File: config.mk
export PLATFORM = ihp-sg13g2
export DESIGN_NAME = rca_config_bank
export DESIGN_NICKNAME = d
export VERILOG_FILES = /design/src/rtl/rca_config_bank_pkg.sv /design/src/rtl/rca_config_entry.sv /design/src/rtl/rca_config_bank.sv
export SDC_FILE = /design/constraint.sdc
export NUM_CORES = 1
export LEC_CHECK = 0
export BUFFER_PORTS_ARGS = -buffer_cell sg13g2_buf_2
export CORE_ASPECT_RATIO = 1.4
export CORE_MARGIN = 20
export CORE_UTILIZATION = 55
export DETAILED_ROUTE_END_ITERATION = 10
export GPL_TIMING_DRIVEN = 0
export PLACE_DENSITY = 0.78
export RECOVER_POWER = 25
export SYNTH_ARGS = -nofsm -noshare
export SYNTH_HDL_FRONTEND = slang
export SYNTH_SLANG_ARGS = --single-unit
File: constraint.sdc
create_clock -name clk -period 3.1 [get_ports clk]
set_input_delay 0.465 -clock clk [delete_from_list [all_inputs] [get_ports clk]]
set_output_delay 0.465 -clock clk [all_outputs]
set_load 0.005 [all_outputs]
File: src/rtl/rca_config_bank_pkg.sv
// rca_config_bank_pkg: sizing defaults and shared types for the RCA configuration bank
package rca_config_bank_pkg;
   localparam int DEF_NUM_RCAS        = 2;
   localparam int DEF_NUM_READ_PORTS  = 5;
   localparam int DEF_NUM_WRITE_PORTS = 2;
   localparam int DEF_RS_W = DEF_NUM_RCAS > 1 ? $clog2(DEF_NUM_RCAS) : 1;
   localparam int DEF_PS_W = $clog2(DEF_NUM_READ_PORTS > DEF_NUM_WRITE_PORTS ? DEF_NUM_READ_PORTS : DEF_NUM_WRITE_PORTS);
   typedef enum logic [1:0] {IDLE, DRAIN, SWAP} rca_cfg_state_t;
   typedef struct packed {
      logic [DEF_RS_W-1:0] rca_sel;
      logic                src_dest;
      logic [DEF_PS_W-1:0] port_sel;
      logic [4:0]          reg_addr;
   } rca_cfg_write_t;
endpackage

File: src/rtl/rca_config_entry.sv
// rca_config_entry: shadow and active register-address banks for one RCA
module rca_config_entry #(
   parameter int NR   = 5,
   parameter int NW   = 2,
   parameter int PS_W = 3
) (
   input  logic                 clk,
   input  logic                 rst_n,
   input  logic                 we_i,
   input  logic                 src_dest_i,
   input  logic [PS_W-1:0]      port_sel_i,
   input  logic [4:0]           addr_i,
   input  logic                 copy_i,
   output logic [NR-1:0][4:0]   src_o,
   output logic [NW-1:0][4:0]   dest_o,
   output logic                 valid_o
);
   logic [NR-1:0][4:0] shd_src_q, act_src_q;
   logic [NW-1:0][4:0] shd_dest_q, act_dest_q;
   logic               valid_q;
   // Shadow writes land per slot; the copy strobe snapshots the whole shadow into active
   always_ff @(posedge clk or negedge rst_n) begin
      if (!rst_n) begin
         shd_src_q  <= '0;
         shd_dest_q <= '0;
         act_src_q  <= '0;
         act_dest_q <= '0;
         valid_q    <= 1'b0;
      end else begin
         for (int k = 0; k < NR; k++)
            if (we_i && !src_dest_i && port_sel_i == PS_W'(k)) shd_src_q[k] <= addr_i;
         for (int k = 0; k < NW; k++)
            if (we_i && src_dest_i && port_sel_i == PS_W'(k)) shd_dest_q[k] <= addr_i;
         if (copy_i) begin
            act_src_q  <= shd_src_q;
            act_dest_q <= shd_dest_q;
            valid_q    <= 1'b1;
         end
      end
   end
   assign src_o   = act_src_q;
   assign dest_o  = act_dest_q;
   assign valid_o = valid_q;
endmodule

File: src/rtl/rca_config_bank.sv
// rca_config_bank: double-buffered per-RCA register-address configuration with drain-then-swap commit
module rca_config_bank
   import rca_config_bank_pkg::*;
#(
   parameter int NUM_RCAS        = DEF_NUM_RCAS,
   parameter int NUM_READ_PORTS  = DEF_NUM_READ_PORTS,
   parameter int NUM_WRITE_PORTS = DEF_NUM_WRITE_PORTS,
   localparam int RS_W = NUM_RCAS > 1 ? $clog2(NUM_RCAS) : 1,
   localparam int PMAX = NUM_READ_PORTS > NUM_WRITE_PORTS ? NUM_READ_PORTS : NUM_WRITE_PORTS,
   localparam int PS_W = PMAX > 1 ? $clog2(PMAX) : 1
) (
   input  logic                             clk,
   input  logic                             rst_n,
   input  logic                             cfg_valid,
   output logic                             cfg_ready,
   input  logic [RS_W-1:0]                  cfg_rca_sel,
   input  logic                             cfg_src_dest,
   input  logic [PS_W-1:0]                  cfg_port_sel,
   input  logic [4:0]                       cfg_reg_addr,
   output logic                             cfg_error,
   input  logic                             commit_valid,
   input  logic [RS_W-1:0]                  commit_rca_sel,
   output logic                             commit_ready,
   input  logic [NUM_RCAS-1:0]              rca_busy,
   input  logic [RS_W-1:0]                  use_rca_sel,
   output logic                             use_valid,
   output logic [NUM_READ_PORTS-1:0][4:0]   src_reg_addrs,
   output logic [NUM_WRITE_PORTS-1:0][4:0]  dest_reg_addrs
);
   rca_cfg_state_t state_q, state_d;
   logic [RS_W-1:0] tgt_q, tgt_d;
   logic err_q, wr_acc, slot_ok, cm_ok, cm_busy, tgt_ok, tgt_busy, use_ok;
   logic [NUM_RCAS-1:0][NUM_READ_PORTS-1:0][4:0]  act_src;
   logic [NUM_RCAS-1:0][NUM_WRITE_PORTS-1:0][4:0] act_dest;
   logic [NUM_RCAS-1:0]                           act_val;

   assign wr_acc   = cfg_valid && cfg_ready;
   assign slot_ok  = cfg_src_dest ? {1'b0, cfg_port_sel} < (PS_W+1)'(NUM_WRITE_PORTS)
                                  : {1'b0, cfg_port_sel} < (PS_W+1)'(NUM_READ_PORTS);
   assign cm_ok    = {1'b0, commit_rca_sel} < (RS_W+1)'(NUM_RCAS);
   assign cm_busy  = cm_ok ? rca_busy[commit_rca_sel] : 1'b0;
   assign tgt_ok   = {1'b0, tgt_q} < (RS_W+1)'(NUM_RCAS);
   assign tgt_busy = tgt_ok ? rca_busy[tgt_q] : 1'b0;
   assign use_ok   = {1'b0, use_rca_sel} < (RS_W+1)'(NUM_RCAS);

   // Commit FSM state, latched target RCA and the registered bad-slot pulse
   always_ff @(posedge clk or negedge rst_n) begin
      if (!rst_n) begin
         state_q <= IDLE;
         tgt_q   <= '0;
         err_q   <= 1'b0;
      end else begin
         state_q <= state_d;
         tgt_q   <= tgt_d;
         err_q   <= wr_acc && !slot_ok;
      end
   end

   // Next state: a commit waits out the target's in-flight work before the one-cycle swap
   always_comb begin
      state_d      = state_q;
      tgt_d        = tgt_q;
      cfg_ready    = state_q == IDLE;
      commit_ready = state_q == IDLE;
      if (state_q == IDLE && commit_valid) begin
         tgt_d   = commit_rca_sel;
         state_d = cm_busy ? DRAIN : SWAP;
      end else if (state_q == DRAIN && !tgt_busy) begin
         state_d = SWAP;
      end else if (state_q == SWAP) begin
         state_d = IDLE;
      end
   end

   for (genvar g = 0; g < NUM_RCAS; g++) begin : g_entry
      rca_config_entry #(
         .NR  (NUM_READ_PORTS),
         .NW  (NUM_WRITE_PORTS),
         .PS_W(PS_W)
      ) u_entry (
         .clk       (clk),
         .rst_n     (rst_n),
         .we_i      (wr_acc && slot_ok && cfg_rca_sel == RS_W'(g)),
         .src_dest_i(cfg_src_dest),
         .port_sel_i(cfg_port_sel),
         .addr_i    (cfg_reg_addr),
         .copy_i    (state_q == SWAP && tgt_q == RS_W'(g)),
         .src_o     (act_src[g]),
         .dest_o    (act_dest[g]),
         .valid_o   (act_val[g])
      );
   end

   assign cfg_error      = err_q;
   assign use_valid      = use_ok ? act_val[use_rca_sel]  : 1'b0;
   assign src_reg_addrs  = use_ok ? act_src[use_rca_sel]  : '0;
   assign dest_reg_addrs = use_ok ? act_dest[use_rca_sel] : '0;
endmodule

==> flow_summary.json, run 1 <==
{
  "outcome": "finished with violations",
  "violations": "max-fanout violations",
  "cts_hold_buf": 0,
  "crit_path_start": "use_rca_sel",
  "taps": 0,
  "r2r-start": "state_q[1]",
  "r2r_setup_slack_ns": 1.49,
  "ys_seq_area_frac": 0.641,
  "syn_area_per_cell_um2": 27.7,
  "syn_area_mm2": 0.0112,
  "cts_buffer_depth": 3,
  "clk_pin_slew_ns": 0.02,
  "grt_pass1_wl_um": 30300,
  "antenna_found_initial": 0,
  "start_kind": "primary input",
  "max_stage_delay_ns": 0.28,
  "fin_setup_tns_ns": 0,
  "pwr-share-clk": 0.318,
  "die_area_mm2": 0.0334,
  "clk_latency_ns": 0.37,
  "drt-pass1-iter-count": 4,
  "start_util": 0.572,
  "vdd_drop_max_mv": 8.20,
  "grt-ovfl-total": 0,
  "dp_cells": 499,
  "ys.flop_type": "dfrbpq_1",
  "cp_slowest_cell": "buf_1",
  "cts_buffers": 49,
  "critPathBufInv": 5,
  "p_per_area_mw_per_mm2": 512,
  "netlist_top_cells_area": "dfrbpq_1 64%, mux2_1 29%, buf_2 1.1%",
  "worst_pin_slew_ns": 0.313,
  "max_slew_margin": 0.875,
  "hpwl_um": 14200,
  "grt_max_degree": 17,
  "switchingPower_mw": 1.25,
  "min_period_ns": 2.10,
  "pwr-share-seq": 0.534,
  "worst-path-max-fanout": 8,
  "ff2ff_path_depth": 8,
  "layout-drive-gt1-share": 0.215,
  "skew_ns": 0.00604,
  "htreeDepth": 5,
  "synth_nets": 420,
  "drt_iter0_markers": 130,
  "routabilityCongestion": 0.540,
  "critical_path_class": "primary input to primary output",
  "synth.most_common_cell": "mux2_1",
  "cp_cell_sequence": "buf_1 > buf_1 > buf_1 > buf_1 > mux2_1 > buf_2",
  "combPwrFrac": 0.148,
  "p_int_mw": 5.66,
  "vias": 3666,
  "drv_fanout": 1,
  "clock-root-buffer": "buf_8",
  "path_depth": 6,
  "max_freq_ghz": 0.477,
  "stdcell_count": 562,
  "port_buffers": 54,
  "endpoint": "src_reg_addrs[11]",
  "grt_setup_unrepaired": "false",
  "die_y_um": 208,
  "diodes": 0,
  "post-cts-setup-buffer-count": 0,
  "arrival_ns": 1.63,
  "critPathCaptureType": "primary output",
  "synthToLayoutAreaGrowth_pct": 21.2,
  "final_hold_viol_count": 0,
  "synth_top_cell_area_share": 0.641,
  "drt-total-wl_um": 19900,
  "fp.dieW_um": 160,
  "synthCells": 402,
  "ys_ff_latch": 146,
  "ys_warn_count": 1,
  "grtUsageTotal": 0.0827,
  "synthTopCellsByCount": "179 x mux2_1, 146 x dfrbpq_1, 16 x buf_1",
  "slew_violations": 0,
  "cp.required_ns": 2.63,
  "cts_sinks": 146,
  "reg2reg_to": "g_entry[0].u_entry.src_o[10]",
  "grt_pass1_vias": 4048,
  "drt-vias-per-instance": 6.52,
  "ant_nets": 0,
  "ctsResizeCount": 0,
  "hold_class": "flop to flop",
  "crit_family": "buffers and inverters",
  "routedWlPerCell_um": 35.4,
  "core_area_mm2": 0.0195,
  "final_nets": 568,
  "yosysUniqueCellTypes": 22,
  "cts_tree": "done",
  "boundaryPins": 57,
  "synth_top_area_cell": "dfrbpq_1",
  "drc": 0,
  "p_sw_frac": 0.181,
  "drv_cap": 0,
  "cpMostUsedCell": "buf_1",
  "post-route-period-util": 0.677,
  "core.rowCount": 43,
  "setup_violations": 0,
  "leakage_nw": 497
}
cells by family after synthesis:
kind of cell	share of synthesized area
compound gates	0.00439
buf+inv	0.0327
flops	0.641
simple gates	0.0303
mux	0.291
layer usage:
metal,wire [µm],track usage,vias to the layer above
Metal1,-,-,1857
Metal2,11400,0.226,1777
Metal3,8360,0.119,32
Metal4,162,0,0
Metal5,0,0,-
cell type report:
class                   instances  area (µm²)
flip-flops and latches        146        7150
fillers                       781        5990
multi-input cells             217        3630
clock buffers                  49        1500
repair buffers                 97         800
plain buffers                  36         330
clock inverters                14        76.2
inverters                       3        16.3
metrics by stage:
step / hold slack, ns / setup WS [ns] / instance area, µm² / utilization / power [mW]
floorplan: 0.263 / 1.57 / 11200 / - / 4.33
detailed placement: 0.279 / 1.01 / 12000 / 0.613 / 4.75
global placement: 0.273 / 0.711 / 11600 / 0.597 / 4.67
CTS: 0.275 / 0.986 / 13500 / 0.694 / 6.95
finish: 0.280 / 1.00 / 13500 / 0.693 / 6.92
global route: 0.275 / 0.934 / 13500 / 0.693 / 7.15
worst min-delay path by stage:
stage                                     from                         end  slack (ns)  cells past startpoint
global route                         cfg_valid                   cfg_error        0.28                      3
detailed placement  g_entry[1].u_entry.valid_o  g_entry[1].u_entry.valid_o        0.28                      1
floorplan           g_entry[1].u_entry.valid_o  g_entry[1].u_entry.valid_o        0.26                      1
CTS                                  cfg_valid                   cfg_error        0.27                      3
finish              g_entry[1].u_entry.valid_o  g_entry[1].u_entry.valid_o        0.28                      1
global placement    g_entry[1].u_entry.valid_o  g_entry[1].u_entry.valid_o        0.27                      1
state kept, by name, summed over array words and instances, names as in the netlist:
| signal | count |
|---|---|
| cfg_error | 1 |
| state_q | 2 |
| g_entry.u_entry.dest_o | 20 |
| g_entry.u_entry.shd_dest_q | 20 |
| g_entry.u_entry.valid_o | 2 |
| g_entry.u_entry.shd_src_q | 50 |
| tgt_q | 1 |
| g_entry.u_entry.src_o | 50 |
cells in the final DEF, fill, tap and decap left out, types with 2 or more instances in the layout:
master    netlist  layout
and4_1          2       2
nand2_1         2       2
buf_16          0      16
and2_1          2       2
mux2_1        179     179
inv_1           3      17
buf_4           4       4
nor3_1          2       2
nand4_1         5       5
nand3_1         6       6
and3_1          3       3
buf_2          14      66
dfrbpq_1      146     146
o21ai_1         4       4
nor2b_1         5       5
buf_8           2      34
nor2_1          2       2
buf_1          16      62
power by group through the flow:
| stage | sequential, mW | clock (mW) | combinational (mW) |
|---|---|---|---|
| 4_1_cts | 3.70 | 2.20 | 1.05 |
| 6_report | 3.69 | 2.20 | 1.02 |
| 3_3_place_gp | 3.69 | 0 | 0.978 |
| 5_1_grt | 3.74 | 2.30 | 1.11 |
| 2_1_floorplan | 3.62 | 0 | 0.708 |
| 3_5_place_dp | 3.71 | 0 | 1.03 |
(Power assumes the default switching activity.)
==> inputs of run 2 (changes only) <==
--- a/config.mk
+++ b/config.mk
@@ -8,10 +8,10 @@
 export BUFFER_PORTS_ARGS = -buffer_cell sg13g2_buf_2
 export CORE_ASPECT_RATIO = 1.4
 export CORE_MARGIN = 20
-export CORE_UTILIZATION = 55
+export CORE_UTILIZATION = 52
 export DETAILED_ROUTE_END_ITERATION = 10
 export GPL_TIMING_DRIVEN = 0
-export PLACE_DENSITY = 0.78
+export PLACE_DENSITY = 0.77
 export RECOVER_POWER = 25
 export SYNTH_ARGS = -nofsm -noshare
 export SYNTH_HDL_FRONTEND = slang
==> constraint.sdc (replaced) <==
create_clock -name clk -period 1.9 [get_ports clk]
set_input_delay 0.285 -clock clk [delete_from_list [all_inputs] [get_ports clk]]
set_output_delay 0.285 -clock clk [all_outputs]
set_load 0.005 [all_outputs]
==> run 2 against run 1 <==
  * The flow still finishes with violations (max-fanout violations)
  * Critical path depth unchanged
  * Final area barely moved
  * First-iteration DRC count grew 32%
  * Cell count rose by 0.18%
  * Routed wire length down 3.2%
  * Global-route usage fell by 0.43 points
  * Die area increased by 4.5%
  * Largest power group unchanged
==> flow_summary.json, run 2 (synthesis results as in run 1) <==
{
  "nFillCells": 933,
  "clock-root-buffer": "buf_8",
  "post-cts-setup-buffer-count": 0,
  "routedWlPerCell_um": 34.2,
  "clk_latency_ns": 0.36,
  "critPathCaptureType": "primary output",
  "grt_max_degree": 17,
  "cts_sinks": 146,
  "diodes": 0,
  "synthToLayoutAreaGrowth_pct": 21.3,
  "taps": 0,
  "violations": "max-fanout violations",
  "cts_buffer_depth": 3,
  "slew_violations": 0,
  "crit_family": "buffers and inverters",
  "r2r_setup_slack_ns": 0.23,
  "cp_cell_sequence": "buf_1 > buf_1 > buf_1 > buf_1 > mux2_1 > buf_2",
  "arrival_ns": 1.46,
  "final_util": 0.645,
  "port_buffers": 54,
  "grt-ovfl-total": 0,
  "grt_pass1_wl_um": 30000,
  "core_area_mm2": 0.0210,
  "cts_tree": "done",
  "hold_path_end": "state_q[0]",
  "start_kind": "primary input",
  "drv_fanout": 1,
  "outcome": "finished with violations",
  "ctsResizeCount": 0,
  "htreeDepth": 5,
  "skew_ns": 0.00444,
  "cpMostUsedCell": "buf_1",
  "drt-total-wl_um": 19300,
  "stdcell_count": 563,
  "max_slew_margin": 0.873,
  "vdd_drop_max_mv": 7.94,
  "boundaryPins": 57,
  "die_area_mm2": 0.0349,
  "drc": 0,
  "drt_iter0_markers": 172,
  "place_area_mm2": 0.0120,
  "max_stage_delay_ns": 0.28,
  "drt-pass1-iter-count": 4,
  "clk_pin_slew_ns": 0.02,
  "hold_depth": 3,
  "critical_path_class": "primary input to primary output",
  "hp-start": "commit_valid",
  "grt_setup_unrepaired": "false",
  "die_y_um": 213,
  "cts_buffers": 49,
  "routabilityCongestion": 0.524,
  "p_total_mw": 11.2,
  "grt_pass1_vias": 4122,
  "antenna_found_initial": 0,
  "hold_class": "primary input to flop",
  "ff2ff_path_depth": 8,
  "fp.dieW_um": 164,
  "max_freq_ghz": 0.573,
  "core.rowCount": 45,
  "reg2reg_to": "g_entry[0].u_entry.src_o[15]",
  "start_util": 0.531,
  "p_per_area_mw_per_mm2": 831,
  "layout-drive-gt1-share": 0.218,
  "cts_hold_buf": 0,
  "cp.required_ns": 1.62,
  "r2r-start": "state_q[1]",
  "final_cell_area_mm2": 0.0135,
  "timing.hold.ws_ns": 0.102,
  "critPathBufInv": 5,
  "vias": 3643,
  "final_nets": 569,
  "post-route-period-util": 0.918,
  "drv_cap": 0,
  "setup_violations": 0,
  "drt-vias-per-instance": 6.47,
  "final_hold_viol_count": 0,
  "grtUsageTotal": 0.0784,
  "leakage_nw": 580,
  "ant_nets": 0,
  "hpwl_um": 14100,
  "worst_pin_slew_ns": 0.318,
  "final_cell_mix": "179 x mux2_1, 146 x dfrbpq_1, 68 x buf_2, 61 x buf_1, 34 x buf_8",
  "dp_cells": 500,
  "cp_slowest_cell": "buf_1",
  "worst-path-max-fanout": 8,
  "final_common_cell": "mux2_1",
  "min_period_ns": 1.74
}
-- run 2: per-layer routing --
metal   share of wire  global-route usage  vias to the layer above  routed length [µm]
Metal2           0.55               0.202                     1736               10600
Metal3           0.43               0.120                       45                8290
Metal5              0                   0                        -                   0
Metal1              -                   -                     1862                   -
Metal4          0.022             0.00117                        0                 429
-- run 2: cell type report --
class | count | area (µm²) | area share
flip-flops and latches | 146 | 7150 | 0.529
clock buffers | 49 | 1500 | 0.111
inverters | 3 | 16.3 | 0.00121
multi-input cells | 217 | 3630 | 0.269
plain buffers | 36 | 332 | 0.0246
clock inverters | 14 | 76.2 | 0.00563
repair buffers | 98 | 809 | 0.0598
-- run 2: per-stage QoR --
| step | TNS (ns) | setup WS, ns |
|---|---|---|
| after floorplan | 0 | 0.726 |
| after detailed placement | 0 | 0.135 |
| after global placement | -37.09 | -0.301 |
| after CTS | 0 | 0.129 |
| final | 0 | 0.156 |
| after global routing | 0 | 0.0661 |
-- run 2: report_power, final --
| part | internal [mW] | switching [mW] |
|---|---|---|
| Clock | 2.51 | 1.06 |
| Sequential | 5.66 | 0.346 |
| Combinational | 1.07 | 0.594 |
-- run 2: how the worst max path moves through the flow --
stage	from	to	slack, ns	cells past startpoint
floorplan	use_rca_sel	dest_reg_addrs[3]	0.73	3
global placement	rst_n	g_entry[0].u_entry.shd_src_q[17]	-0.30	1
detailed placement	use_rca_sel	src_reg_addrs[14]	0.14	6
CTS	use_rca_sel	src_reg_addrs[14]	0.13	6
global route	use_rca_sel	src_reg_addrs[14]	0.07	6
finish	use_rca_sel	src_reg_addrs[19]	0.16	6
-- run 2: worst min-delay path, delay by kind of cell --
family,cells,cell delay [ns]
buf+inv,1,0.06
simple gates,2,0.08
==> inputs of run 3 (changes only) <==
--- a/config.mk
+++ b/config.mk
@@ -9,10 +9,12 @@
 export CORE_ASPECT_RATIO = 1.4
 export CORE_MARGIN = 20
 export CORE_UTILIZATION = 52
+export CTS_BUF_LIST = sg13g2_buf_16
 export DETAILED_ROUTE_END_ITERATION = 10
 export GPL_TIMING_DRIVEN = 0
-export PLACE_DENSITY = 0.77
+export PLACE_DENSITY = 0.82
 export RECOVER_POWER = 25
 export SYNTH_ARGS = -nofsm -noshare
 export SYNTH_HDL_FRONTEND = slang
+export SYNTH_HIERARCHICAL = 1
 export SYNTH_SLANG_ARGS = --single-unit
==> run 3 against run 2 <==
  * Sequential share of layout area fell by 3.2 points
  * Cell count fell by 0.36%
  * First-iteration DRC count rose by 18%
  * Via count rose by 6.7%
  * Total power rose by 14%
  * Synthesized cell count fell by 2.5%
  * Die area rose by 0.50%
  * Synthesized area rose by 0.63%
  * Non-clock buffer count fell by 9
  * Worst setup slack got worse by 0.016 ns
  * Fmax fell by 0.89%
  * Largest power group unchanged
  * Routed wire length rose by 13%
  * The flow still finishes with violations (max-fanout violations)
  * Largest cell class unchanged
==> flow_summary.json, run 3 <==
{
  "p_int_mw": 10.4,
  "routedWlPerCell_um": 39.0,
  "port_buffers": 55,
  "grtUsageTotal": 0.0871,
  "synth.most_common_cell": "mux2_1",
  "synth_top_cell_area_share": 0.637,
  "die_y_um": 214,
  "p_total_mw": 12.8,
  "htreeDepth": 5,
  "grt_setup_unrepaired": "false",
  "die_area_mm2": 0.0351,
  "drc": 0,
  "ys_ff_latch": 146,
  "vdd_drop_max_mv": 6.48,
  "synth_top_area_cell": "dfrbpq_1",
  "arrival_ns": 1.48,
  "post-route-period-util": 0.926,
  "critPathCaptureType": "primary output",
  "vias": 3887,
  "switchingPower_mw": 2.37,
  "final_cell_mix": "178 x mux2_1, 146 x dfrbpq_1, 60 x buf_2, 57 x buf_1, 49 x buf_16",
  "start_util": 0.533,
  "final_hold_viol_count": 0,
  "syn_area_per_cell_um2": 28.6,
  "drt-vias-per-instance": 6.93,
  "cts_hold_buf": 0,
  "synthToLayoutAreaGrowth_pct": 28.2,
  "min_period_ns": 1.76,
  "boundaryPins": 57,
  "cp.required_ns": 1.62,
  "ant_nets": 0,
  "synthTopCellsByCount": "178 x mux2_1, 146 x dfrbpq_1, 8 x buf_2, 8 x buf_8, 6 x nor4_2",
  "leakage_nw": 567,
  "syn_area_mm2": 0.0112,
  "post-cts-setup-buffer-count": 0,
  "netlist_top_cells_area": "dfrbpq_1 64%, mux2_1 29%, buf_8 1.7%",
  "diodes": 0,
  "drt-pass1-iter-count": 6,
  "final_nets": 567,
  "cts_sinks": 146,
  "cts_buffer_depth": 3,
  "hold_class": "primary input to flop",
  "hpwl_um": 14400,
  "drt_iter0_markers": 203,
  "clk_pin_slew_ns": 0.02,
  "ys.flop_type": "dfrbpq_1",
  "layout-drive-gt1-share": 0.237,
  "pwr-share-seq": 0.466,
  "ctsResizeCount": 0,
  "final_common_cell": "mux2_1",
  "slew_violations": 0,
  "ys_seq_area_frac": 0.637,
  "p_per_area_mw_per_mm2": 890,
  "clock-root-buffer": "buf_16",
  "antenna_found_initial": 0,
  "synthCells": 392,
  "max_stage_delay_ns": 0.33,
  "path_depth": 6,
  "core.rowCount": 45,
  "place_area_mm2": 0.0121,
  "drv_fanout": 1,
  "max_freq_ghz": 0.568,
  "cp_cell_sequence": "buf_8 > buf_1 > buf_8 > buf_1 > mux2_1 > buf_2",
  "cp_slowest_cell": "buf_1",
  "synth_nets": 410,
  "grt_max_degree": 17,
  "start_kind": "primary input",
  "p_sw_frac": 0.185,
  "skew_ns": 0.00513,
  "setup_violations": 0,
  "grt_pass1_vias": 4177,
  "yosysUniqueCellTypes": 24,
  "clk_latency_ns": 0.29,
  "cts_buffers": 49,
  "drv_cap": 0,
  "violations": "max-fanout violations",
  "drt-total-wl_um": 21900,
  "combPwrFrac": 0.138,
  "pwr-share-clk": 0.396,
  "critical_path_class": "primary input to primary output",
  "outcome": "finished with violations",
  "ff2ff_path_depth": 6,
  "worst-path-max-fanout": 8,
  "fp.dieW_um": 164,
  "hold_depth": 3,
  "final_cell_area_mm2": 0.0144,
  "grt_pass1_wl_um": 33200,
  "critPathBufInv": 5,
  "max_slew_margin": 0.827,
  "worst_pin_slew_ns": 0.434,
  "cts_tree": "done",
  "taps": 0,
  "ys_warn_count": 5,
  "crit_family": "buffers and inverters",
  "grt-ovfl-total": 0,
  "core_area_mm2": 0.0211,
  "routabilityCongestion": 0.525
}
run 3: worst register-to-register path: stages, from the launching register on:
cell	delay [ns]
dfrbpq_1	0.21
nor2_2	0.12
nand2_1	0.11
nor3_1	0.32
nand3b_1	0.26
nor3_2	0.32
mux2_1	0.24
run 3: metal layers:
layer   track usage  vias to the layer above  wire length (µm)
Metal5            0                        -                 0
Metal4      0.00181                        0               553
Metal3        0.115                       93              8340
Metal2        0.247                     1928             13000
Metal1            -                     1866                 -
run 3: cell type report:
class / instances / area, µm²
sequential: 146 / 7150
fill: 815 / 6680
multi-input combinational: 222 / 3760
clock buffer: 49 / 2220
timing repair buffer: 106 / 867
buffer: 19 / 279
clock inverter: 14 / 76.2
inverter: 5 / 27.2
run 3: through the flow:
step / utilization / setup WS, ns / hold WS, ns / instances / setup TNS (ns)
detailed placement: 0.574 / -0.0439 / 0.294 / 498 / -0.532
floorplan: - / 0.529 / 0.280 / 392 / 0
finish: 0.683 / 0.140 / 0.185 / 561 / 0
CTS: 0.683 / 0.114 / 0.171 / 561 / 0
global route: 0.683 / 0.0541 / 0.167 / 561 / 0
global placement: 0.556 / -0.277 / 0.290 / 447 / -32.05
run 3: kinds of logic after synthesis:
group	count (synthesis)	synth area share
muxes	178	0.288
DFF	146	0.637
and+or+nand+nor	38	0.0420
buffers and inverters	24	0.0276
AOI/OAI and AO/OA	6	0.00517
run 3: worst paths after layout:
kind | from | end | slack [ns]
worst max-delay path | use_rca_sel | src_reg_addrs[19] | 0.14
worst min-delay path | cfg_valid | cfg_error | 0.18
worst max register to register | state_q[0] | g_entry[0].u_entry/shd_src_q[6] | 0.21
worst min register to register | g_entry[1].u_entry/valid_o | g_entry[1].u_entry/valid_o | 0.30
max in group asynchronous | rst_n | g_entry[1].u_entry/shd_dest_q[1] | 0.75
min in group asynchronous | rst_n | g_entry[1].u_entry/src_o[22] | 0.55
run 3: power groups by stage:
stage | registers [mW] | logic [mW] | clock network [mW]
after global placement | 5.92 | 1.65 | 0
after CTS | 5.97 | 1.80 | 5.06
final | 5.96 | 1.77 | 5.06
after floorplan | 5.82 | 1.14 | 0
after global routing | 6.04 | 1.92 | 5.21
after detailed placement | 5.97 | 1.75 | 0
